$ cat config.mk
export PLATFORM = ihp-sg13g2
export DESIGN_NAME = core_if_arbiter
export DESIGN_NICKNAME = d
export VERILOG_FILES = /design/src/rtl/core_if_arbiter.sv
export SDC_FILE = /design/constraint.sdc
export NUM_CORES = 1
export LEC_CHECK = 0
export BUFFER_PORTS_ARGS = -buffer_cell sg13g2_buf_4
export CAP_MARGIN = 20
export CELL_PAD_IN_SITES_DETAIL_PLACEMENT = 1
export CELL_PAD_IN_SITES_GLOBAL_PLACEMENT = 1
export CORE_ASPECT_RATIO = 1.75
export CORE_MARGIN = 18
export CORE_UTILIZATION = 22
export DETAILED_ROUTE_END_ITERATION = 8
export GPL_TIMING_DRIVEN = 1
export PLACE_DENSITY = 0.92
export SETUP_SLACK_MARGIN = 0.15
export SYNTH_ARGS = -nofsm -noshare
export SYNTH_HDL_FRONTEND = slang
export SYNTH_SLANG_ARGS = --single-unit
$ cat constraint.sdc
create_clock -name clk -period 2.55 [get_ports clk]
set_input_delay 0.1275 -clock clk [delete_from_list [all_inputs] [get_ports clk]]
set_output_delay 0.1275 -clock clk [all_outputs]
set_load 0.005 [all_outputs]
$ cat src/rtl/core_if_arbiter.sv
// -----------------------------------------------------------------------------
// core_if_arbiter
// N-port arbiter for the core memory protocol (req/gnt/rvalid/we/be/addr/
// wdata/rdata/err). Several masters share one slave port. Granted requests
// are remembered as port IDs in a small in-order FIFO, so each slave response
// is steered back to the master that issued it.
//
// Configuration macro:
//   CORE_ARB_FIXED_PRIO_EN  defined   -> fixed priority, port 0 highest
//                           undefined -> round-robin (default)
//
// m_gnt, m_rvalid, m_rdata, m_err and the slave request side are
// combinational, because the protocol needs a 0-cycle grant and a same-cycle
// response. They are also forced to 0 while rst_n is low, so every output
// clears as soon as reset asserts.
// -----------------------------------------------------------------------------
module core_if_arbiter #(
   parameter int N_PORTS   = 2,
   parameter int ADDR_W    = 32,
   parameter int DATA_W    = 32,
   parameter int MAX_OUTST = 2
) (
   input  logic                            clk,
   input  logic                            rst_n,
   // master side
   input  logic [N_PORTS-1:0]              m_req,
   output logic [N_PORTS-1:0]              m_gnt,
   output logic [N_PORTS-1:0]              m_rvalid,
   input  logic [N_PORTS-1:0]              m_we,
   input  logic [N_PORTS*(DATA_W/8)-1:0]   m_be,
   input  logic [N_PORTS*ADDR_W-1:0]       m_addr,
   input  logic [N_PORTS*DATA_W-1:0]       m_wdata,
   output logic [DATA_W-1:0]               m_rdata,
   output logic                            m_err,
   // slave side
   output logic                            s_req,
   output logic                            s_we,
   output logic [(DATA_W/8)-1:0]           s_be,
   output logic [ADDR_W-1:0]               s_addr,
   output logic [DATA_W-1:0]               s_wdata,
   input  logic                            s_gnt,
   input  logic                            s_rvalid,
   input  logic [DATA_W-1:0]               s_rdata,
   input  logic                            s_err,
   // status
   output logic                            protocol_err
);

   localparam int BE_W  = DATA_W / 8;
   localparam int ID_W  = $clog2(N_PORTS);
   localparam int PTR_W = (MAX_OUTST > 1) ? $clog2(MAX_OUTST) : 1;
   localparam int CNT_W = $clog2(MAX_OUTST + 1);

   typedef enum logic [0:0] {
      ST_ARB  = 1'b0,
      ST_HOLD = 1'b1
   } state_e;

   // FIFO pointer increment that wraps at MAX_OUTST-1, not at 2**PTR_W-1
   function automatic logic [PTR_W-1:0] ptr_inc(input logic [PTR_W-1:0] ptr);
      logic [PTR_W-1:0] nxt;
      if (ptr == PTR_W'(MAX_OUTST - 1)) begin
         nxt = '0;
      end else begin
         nxt = ptr + PTR_W'(1);
      end
      return nxt;
   endfunction

   // Port index increment that wraps at N_PORTS-1
   function automatic logic [ID_W-1:0] id_inc(input logic [ID_W-1:0] id);
      logic [ID_W-1:0] nxt;
      if (id == ID_W'(N_PORTS - 1)) begin
         nxt = '0;
      end else begin
         nxt = id + ID_W'(1);
      end
      return nxt;
   endfunction

   // ---------------------------------------------------------------------
   // Unpacked views of the master payload buses
   // ---------------------------------------------------------------------
   logic [ADDR_W-1:0] addr_arr_s  [N_PORTS];
   logic [DATA_W-1:0] wdata_arr_s [N_PORTS];
   logic [BE_W-1:0]   be_arr_s    [N_PORTS];

   for (genvar g = 0; g < N_PORTS; g++) begin : g_unpack
      assign addr_arr_s[g]  = m_addr[g*ADDR_W +: ADDR_W];
      assign wdata_arr_s[g] = m_wdata[g*DATA_W +: DATA_W];
      assign be_arr_s[g]    = m_be[g*BE_W +: BE_W];
   end

   // ---------------------------------------------------------------------
   // State
   // ---------------------------------------------------------------------
   state_e             state_r;
   state_e             state_nxt_s;
   logic [ID_W-1:0]    hold_id_r;
   logic [ID_W-1:0]    fifo_mem_r [MAX_OUTST];
   logic [PTR_W-1:0]   wr_ptr_r;
   logic [PTR_W-1:0]   rd_ptr_r;
   logic [CNT_W-1:0]   count_r;
   logic               protocol_err_r;

   logic               win_found_s;
   logic [ID_W-1:0]    win_id_s;
   logic [ID_W-1:0]    sel_id_s;
   logic               sel_valid_s;
   logic               can_issue_s;
   logic               s_req_s;
   logic               accept_s;
   logic               fifo_empty_s;
   logic               pop_s;
   logic [ID_W-1:0]    head_id_s;

`ifdef CORE_ARB_FIXED_PRIO_EN
   // Fixed priority: lowest-index requesting port wins
   always_comb begin
      win_found_s = 1'b0;
      win_id_s    = '0;
      for (int i = N_PORTS - 1; i >= 0; i--) begin
         if (m_req[ID_W'(i)]) begin
            win_found_s = 1'b1;
            win_id_s    = ID_W'(i);
         end else begin
            win_found_s = win_found_s;
         end
      end
   end
`else
   localparam int IDX_W = ID_W + 1;

   logic [ID_W-1:0]  rr_ptr_r;
   logic [IDX_W-1:0] sum_s;
   logic [IDX_W-1:0] cand_s;

   // Round-robin: first requesting port at or after rr_ptr_r, modulo N_PORTS
   always_comb begin
      win_found_s = 1'b0;
      win_id_s    = '0;
      sum_s       = '0;
      cand_s      = '0;
      for (int i = 0; i < N_PORTS; i++) begin
         sum_s  = {1'b0, rr_ptr_r} + IDX_W'(i);
         cand_s = (sum_s >= IDX_W'(N_PORTS)) ? (sum_s - IDX_W'(N_PORTS)) : sum_s;
         if (!win_found_s && m_req[cand_s[ID_W-1:0]]) begin
            win_found_s = 1'b1;
            win_id_s    = cand_s[ID_W-1:0];
         end else begin
            win_found_s = win_found_s;
         end
      end
   end

   // Round-robin pointer moves just past the port that was accepted
   always_ff @(posedge clk or negedge rst_n) begin
      if (!rst_n) begin
         rr_ptr_r <= '0;
      end else if (accept_s) begin
         rr_ptr_r <= id_inc(sel_id_s);
      end
   end
`endif

   // ---------------------------------------------------------------------
   // FSM: ARB picks a winner each cycle, HOLD freezes it until granted
   // ---------------------------------------------------------------------

   // FSM state register
   always_ff @(posedge clk or negedge rst_n) begin
      if (!rst_n) begin
         state_r <= ST_ARB;
      end else begin
         state_r <= state_nxt_s;
      end
   end

   // FSM next-state logic
   always_comb begin
      state_nxt_s = state_r;
      case (state_r)
         ST_ARB: begin
            if (s_req_s && !s_gnt) begin
               state_nxt_s = ST_HOLD;
            end else begin
               state_nxt_s = ST_ARB;
            end
         end
         ST_HOLD: begin
            // A held master that withdraws (contract breach) also releases HOLD
            if (accept_s || !sel_valid_s) begin
               state_nxt_s = ST_ARB;
            end else begin
               state_nxt_s = ST_HOLD;
            end
         end
         default: state_nxt_s = ST_ARB;
      endcase
   end

   // FSM output logic: which port drives the slave request this cycle
   always_comb begin
      sel_id_s    = win_id_s;
      sel_valid_s = win_found_s;
      case (state_r)
         ST_ARB: begin
            sel_id_s    = win_id_s;
            sel_valid_s = win_found_s;
         end
         ST_HOLD: begin
            sel_id_s    = hold_id_r;
            sel_valid_s = m_req[hold_id_r];
         end
         default: begin
            sel_id_s    = win_id_s;
            sel_valid_s = win_found_s;
         end
      endcase
   end

   // Latch the ARB winner when the slave stalls it
   always_ff @(posedge clk or negedge rst_n) begin
      if (!rst_n) begin
         hold_id_r <= '0;
      end else if (state_r == ST_ARB && s_req_s && !s_gnt) begin
         hold_id_r <= win_id_s;
      end
   end

   // A full FIFO blocks new requests even if a pop happens in the same cycle
   assign can_issue_s  = (count_r < CNT_W'(MAX_OUTST));
   assign s_req_s      = rst_n & sel_valid_s & can_issue_s;
   assign accept_s     = s_req_s & s_gnt;
   assign fifo_empty_s = (count_r == '0);
   assign pop_s        = rst_n & s_rvalid & ~fifo_empty_s;
   assign head_id_s    = fifo_mem_r[rd_ptr_r];

   // ---------------------------------------------------------------------
   // Slave request side
   // ---------------------------------------------------------------------

   // Slave request and payload from the selected port, zero when idle
   always_comb begin
      s_req   = s_req_s;
      s_we    = 1'b0;
      s_be    = '0;
      s_addr  = '0;
      s_wdata = '0;
      if (s_req_s) begin
         s_we    = m_we[sel_id_s];
         s_be    = be_arr_s[sel_id_s];
         s_addr  = addr_arr_s[sel_id_s];
         s_wdata = wdata_arr_s[sel_id_s];
      end else begin
         s_we    = 1'b0;
         s_be    = '0;
         s_addr  = '0;
         s_wdata = '0;
      end
   end

   // ---------------------------------------------------------------------
   // Master grant / response side
   // ---------------------------------------------------------------------

   // One-hot grant to the accepted port, same cycle as s_gnt
   always_comb begin
      m_gnt = '0;
      if (accept_s) begin
         m_gnt[sel_id_s] = 1'b1;
      end else begin
         m_gnt = '0;
      end
   end

   // One-hot response valid to the oldest outstanding issuer
   always_comb begin
      m_rvalid = '0;
      if (pop_s) begin
         m_rvalid[head_id_s] = 1'b1;
      end else begin
         m_rvalid = '0;
      end
   end

   assign m_rdata      = rst_n ? s_rdata : '0;
   assign m_err        = rst_n & s_err;
   assign protocol_err = protocol_err_r;

   // ---------------------------------------------------------------------
   // Outstanding-ID FIFO
   // ---------------------------------------------------------------------

   // ID storage: write the accepted port at the write pointer
   always_ff @(posedge clk or negedge rst_n) begin
      if (!rst_n) begin
         for (int i = 0; i < MAX_OUTST; i++) begin
            fifo_mem_r[i] <= '0;
         end
      end else if (accept_s) begin
         fifo_mem_r[wr_ptr_r] <= sel_id_s;
      end
   end

   // FIFO pointers and occupancy; push and pop may coincide
   always_ff @(posedge clk or negedge rst_n) begin
      if (!rst_n) begin
         wr_ptr_r <= '0;
         rd_ptr_r <= '0;
         count_r  <= '0;
      end else begin
         if (accept_s) begin
            wr_ptr_r <= ptr_inc(wr_ptr_r);
         end
         if (pop_s) begin
            rd_ptr_r <= ptr_inc(rd_ptr_r);
         end
         case ({accept_s, pop_s})
            2'b10:   count_r <= count_r + CNT_W'(1);
            2'b01:   count_r <= count_r - CNT_W'(1);
            default: count_r <= count_r;
         endcase
      end
   end

   // Sticky flag: slave answered with nothing outstanding
   always_ff @(posedge clk or negedge rst_n) begin
      if (!rst_n) begin
         protocol_err_r <= 1'b0;
      end else if (s_rvalid && fifo_empty_s) begin
         protocol_err_r <= 1'b1;
      end
   end

endmodule

==> impl_metrics.env, run 1 <==
export IMPL_overflow=0
export IMPL_skew_ns=0.00222
export IMPL_cts_resized=0
export IMPL_wl_mm=19.9
export IMPL_clkTransAtPathRegs_ns=0.03
export IMPL_cp_start_kind="flop"
export IMPL_rr_worst_depth=4
export IMPL_power_density_nw_per_um2=220
export IMPL_postCtsSetupBuffers=0
export IMPL_dp_hpwl_mm=18.5
export IMPL_end_kind="output port"
export IMPL_peakVddDrop_uv=5960
export IMPL_drive_gt1_frac=0.481
export IMPL_drtAntennaViolNets=0
export IMPL_clk_latency_ns=0.13
export IMPL_first_global_vias=3220
export IMPL_start_util=0.224
export IMPL_synthDistinctLibCells=24
export IMPL_synth_area_um2=3270
export IMPL_syn2layout_area_growth_pct=126
export IMPL_crit_fanout=8
export IMPL_worstPathArrival_ns=1.53
export IMPL_finalHoldViolations=0
export IMPL_cp_required_ns=2.42
export IMPL_drc=0
export IMPL_cts_tree="built"
export IMPL_finalSetupTns_ns=0
export IMPL_leakage_nw=456
export IMPL_cts_htree_levels=1
export IMPL_n_antenna_cell=0
export IMPL_rsz0062_at_grt="no"
export IMPL_clockRootBuffer="buf_8"
export IMPL_finalHoldWorstSlack_ns=0.189
export IMPL_hp_class="in2reg"
export IMPL_syn_nets=499
export IMPL_routed_via_density=5.03
export IMPL_whs_path_depth=3
export IMPL_dieArea_um2=25300
export IMPL_wl_per_cell_um=32.1
export IMPL_groute_usage_overall=0.104
export IMPL_io_pins=285
export IMPL_cts_sinks=10
export IMPL_max_freq_mhz=605
export IMPL_grt_pass1_wl_mm=27.6
export IMPL_reg2reg_slack_ns=1.50
export IMPL_antenna_found_initial=0
export IMPL_synth_cells=322
export IMPL_tightest_slew_ns=0.251
export IMPL_postCtsHoldBufs=0
export IMPL_path_class="reg2out"
export IMPL_tap_cells=0
export IMPL_drv_cap=0
export IMPL_drv_fanout=0
export IMPL_mostFrequentLayoutCell="buf_4"
export IMPL_fin_nets=799
export IMPL_rows=42
export IMPL_cts_made_buffers=3
export IMPL_fin_crit_sh=0.649
export IMPL_drt_iter0_drc=152
export IMPL_ys_seq_elements=10
export IMPL_die_h_um=197
export IMPL_cts_path_max_buffers=2
export IMPL_avgSynthCellArea_um2=10.1
export IMPL_via_count=3120
export IMPL_period_needed_ns=1.65
export IMPL_ys_warn_count=1
export IMPL_core_um2=14600
export IMPL_grt_max_degree=9
export IMPL_setup_violations=0
export IMPL_drv_slew=0
export IMPL_die_x_um=128
export IMPL_gp_congestion=0.690
export IMPL_status="finished clean"
export IMPL_slew_headroom=0.900
export IMPL_io_buffers=284
export IMPL_mostFrequentLayoutCells="284 x buf_4, 141 x nand2_1, 64 x a21oi_1"
export IMPL_num_fill_cells=1132
export IMPL_ys_seq_area_frac=0.150
export IMPL_firstDrtPassIters=4
kinds of logic (layout without fill, tap and decap cells):
family / count (synthesis) / in the layout / synth area share
flops: 10 / 10 / 0.150
buf+inv: 33 / 331 / 0.123
simple gates: 194 / 194 / 0.459
mux: 5 / 5 / 0.0278
compound gates: 76 / 76 / 0.222
xor+xnor: 4 / 4 / 0.0178
cell usage after synthesis:
cell type / instances / area share
nand2_1: 141 / 0.31
a21oi_1: 64 / 0.18
and2_1: 34 / 0.094
buf_1: 18 / 0.040
dfrbpq_1: 10 / 0.15
buf_8: 8 / 0.058
a21oi_2: 6 / 0.027
nor2_1: 6 / 0.013
inv_1: 5 / 0.0083
mux2_1: 5 / 0.028
o21ai_1: 5 / 0.014
xnor2_1: 3 / 0.013
nand2b_1: 2 / 0.0056
nand3_1: 2 / 0.0056
nor2b_1: 2 / 0.0056
nor3_1: 2 / 0.0056
or2_1: 2 / 0.0056
a21o_1: 1 / 0.0039
buf_16: 1 / 0.014
buf_2: 1 / 0.0028
nand4_1: 1 / 0.0033
nor2b_2: 1 / 0.0039
or2_2: 1 / 0.0033
xor2_1: 1 / 0.0044
per-layer routing:
layer / track usage / routed length (um)
Metal2: 0.300 / 11800
Metal3: 0.131 / 7570
Metal4: 0.00347 / 543
Metal5: 0 / 0
report_power, final:
| group | switching (mW) | total [mW] | internal [mW] |
|---|---|---|---|
| clock | 0.0428 | 0.130 | 0.0866 |
| sequential | 0.0323 | 0.337 | 0.304 |
| combinational | 0.573 | 1.16 | 0.583 |
| total | 0.648 | 1.62 | 0.974 |
critical path, stage by stage (launching register included):
cell      delay (ns)
dfrbpq_1        0.20
mux2_1          0.17
o21ai_1         0.22
nand2b_1        0.22
buf_1           0.22
buf_1           0.20
a21oi_1         0.08
buf_4           0.09
metrics by stage:
step	total power, mW	cells	util	cell area (um^2)	setup slack (ns)
after floorplan	0.912	322	-	3270	1.56
after global placement	1.45	617	0.502	7300	1.11
after detailed placement	1.50	617	0.502	7300	1.03
after CTS	1.64	620	0.507	7370	0.885
after global routing	1.75	620	0.507	7370	0.747
final	1.62	620	0.507	7370	0.896
final timing paths:
kind / startpoint / end
setup / recovery: hold_id_r / s_wdata[10]
hold / removal: s_rvalid / protocol_err
setup reg to reg: hold_id_r / rr_ptr_r
hold reg to reg: protocol_err / protocol_err
max in group asynchronous: rst_n / rr_ptr_r
min in group asynchronous: rst_n / wr_ptr_r
registers in the layout (all words and copies together) (netlist names):
name	count
protocol_err	1
count_r	2
rr_ptr_r	1
fifo_mem_r	2
rd_ptr_r	1
hold_id_r	1
wr_ptr_r	1
state_r	1
layout make-up:
type	count	area [um^2]	share of cell area
flip-flops and latches	10	490	0.0664
inverters	5	27.2	0.00369
clock buffers	3	70.8	0.00960
repair buffers	323	4410	0.598
multi-input cells	279	2380	0.322
No activity file was read; power rests on OpenSTA's default activity.
==> run 2: changes to the inputs <==
--- a/config.mk
+++ b/config.mk
@@ -11,10 +11,10 @@
 export CELL_PAD_IN_SITES_GLOBAL_PLACEMENT = 1
 export CORE_ASPECT_RATIO = 1.75
 export CORE_MARGIN = 18
-export CORE_UTILIZATION = 22
+export CORE_UTILIZATION = 20
 export DETAILED_ROUTE_END_ITERATION = 8
 export GPL_TIMING_DRIVEN = 1
-export PLACE_DENSITY = 0.92
+export PLACE_DENSITY = 0.85
 export SETUP_SLACK_MARGIN = 0.15
 export SYNTH_ARGS = -nofsm -noshare
 export SYNTH_HDL_FRONTEND = slang
==> constraint.sdc (replaced) <==
create_clock -name clk -period 1.7 [get_ports clk]
set_input_delay 0.085 -clock clk [delete_from_list [all_inputs] [get_ports clk]]
set_output_delay 0.085 -clock clk [all_outputs]
set_load 0.005 [all_outputs]
==> run 2 against run 1 <==
  * Power up 52%
  * Setup slack worse by 0.63 ns
  * Worst hold slack worse by 0.052 ns
  * First-iteration DRC count down 20%
  * Sequential power is 49% higher
  * Global-route usage shrank 0.96 points
  * Utilization shrank 4.1 points
  * Via count grew 1.4%
  * Clock-buffer cell count unchanged
==> impl_metrics.env, run 2 (synthesized netlist as in run 1, its figures left out) <==
export IMPL_status="finished clean"
export IMPL_cts_tree="built"
export IMPL_top_regs="count_r (2), fifo_mem_r (2)"
export IMPL_core_um2=16000
export IMPL_firstDrtPassIters=4
export IMPL_tightest_slew_ns=0.230
export IMPL_area_sequential_um2=490
export IMPL_cp_start_kind="flop"
export IMPL_finalHoldWorstSlack_ns=0.136
export IMPL_wl_mm=19.4
export IMPL_drt_iter0_drc=122
export IMPL_path_class="reg2out"
export IMPL_setup_violations=0
export IMPL_gp_congestion=0.558
export IMPL_cts_sinks=10
export IMPL_n_antenna_cell=0
export IMPL_hp_class="in2reg"
export IMPL_mostFrequentLayoutCell="buf_4"
export IMPL_overflow=0
export IMPL_clk_latency_ns=0.12
export IMPL_total_power_mw=2.46
export IMPL_r2r_start="hold_id_r"
export IMPL_clockRootBuffer="buf_8"
export IMPL_wl_per_cell_um=31.1
export IMPL_period_needed_ns=1.43
export IMPL_crit_fanout=8
export IMPL_first_global_vias=3271
export IMPL_leakage_nw=547
export IMPL_via_count=3164
export IMPL_grt_max_degree=9
export IMPL_finalSetupTns_ns=0
export IMPL_postCtsHoldBufs=0
export IMPL_cp_required_ns=1.62
export IMPL_clkTransAtPathRegs_ns=0.03
export IMPL_io_pins=285
export IMPL_multi_input_area_um2=2380
export IMPL_cts_path_max_buffers=2
export IMPL_fin_crit_sh=0.841
export IMPL_drv_slew=0
export IMPL_mostFrequentLayoutCells="284 x buf_4, 141 x nand2_1, 64 x a21oi_1"
export IMPL_cts_htree_levels=1
export IMPL_drtAntennaViolNets=0
export IMPL_end_kind="output port"
export IMPL_max_freq_mhz=700
export IMPL_power_density_nw_per_um2=331
export IMPL_die_h_um=205
export IMPL_drive_gt1_frac=0.485
export IMPL_routed_via_density=5.06
export IMPL_dp_hpwl_mm=18.2
export IMPL_start_util=0.205
export IMPL_syn2layout_area_growth_pct=128
export IMPL_drc=0
export IMPL_die_x_um=133
export IMPL_tap_cells=0
export IMPL_finalHoldViolations=0
export IMPL_dieArea_um2=27200
export IMPL_io_buffers=284
export IMPL_min_from="s_rvalid"
export IMPL_drv_fanout=0
export IMPL_fin_nets=804
export IMPL_worstSetupStartpoint="hold_id_r"
export IMPL_peakVddDrop_uv=2920
export IMPL_rows=44
export IMPL_slew_headroom=0.908
export IMPL_rsz0062_at_grt="yes"
export IMPL_cts_made_buffers=3
export IMPL_num_fill_cells=1234
export IMPL_antenna_found_initial=0
export IMPL_groute_usage_overall=0.0945
export IMPL_worstPathArrival_ns=1.34
export IMPL_grt_pass1_wl_mm=27.6
export IMPL_drv_cap=0
export IMPL_skew_ns=0.00173
==> run 2: cell types whose count changed in the layout (fill, tap and decap cells not counted) <==
cell,before,now
buf_8,3,4
buf_2,3,7
==> run 2: final cells by class <==
| class | count | area share |
|---|---|---|
| Multi-Input combinational cell | 279 | 0.320 |
| Clock buffer | 3 | 0.00952 |
| Inverter | 5 | 0.00366 |
| Timing Repair Buffer | 328 | 0.601 |
| Sequential cell | 10 | 0.0659 |
==> run 2: path summary, 6_finish.rpt <==
path / cells past startpoint / to / slack (ns)
min in group asynchronous: 2 / rd_ptr_r / 0.32
worst max-delay path: 7 / s_wdata[23] / 0.27
max in group asynchronous: 2 / fifo_mem_r[0] / 1.27
worst min register to register: 2 / protocol_err / 0.29
worst max register to register: 5 / fifo_mem_r[0] / 0.67
worst min-delay path: 3 / protocol_err / 0.14
==> run 2: stage by stage <==
| stage | util | cell area (um^2) | cells | worst slack, ns |
|---|---|---|---|---|
| floorplan | - | 3270 | 322 | 0.752 |
| global placement | 0.460 | 7350 | 621 | 0.449 |
| detailed placement | 0.461 | 7360 | 622 | 0.383 |
| CTS | 0.465 | 7430 | 625 | 0.237 |
| global route | 0.466 | 7430 | 625 | 0.140 |
| finish | 0.466 | 7430 | 625 | 0.270 |
==> run 2: power breakdown <==
part           internal, mW  total, mW  switching (mW)
clock network         0.130      0.190          0.0599
registers             0.457      0.503          0.0468
logic                 0.911       1.77           0.857
total                  1.50       2.46           0.964
==> run 2: timing repair <==
item,4_1_cts,5_1_grt
setup buffers,0,0
endpoints found under the setup margin,0,5
gates resized for setup,0,2
==> run 2: routing by layer <==
layer / vias to the layer above / wire [um] / track usage
Metal4: 0 / 230 / 0
Metal1: 1643 / - / -
Metal2: 1482 / 12200 / 0.281
Metal3: 39 / 6980 / 0.118
Metal5: - / 0 / 0
==> run 2: critical path, cell delays in order, from the launching register on <==
cell and delay [ns]:
dfrbpq_1 0.19, mux2_1 0.15, o21ai_1 0.07, nand2b_1 0.22, buf_2 0.18, buf_1 0.17
a21oi_1 0.12, buf_4 0.12
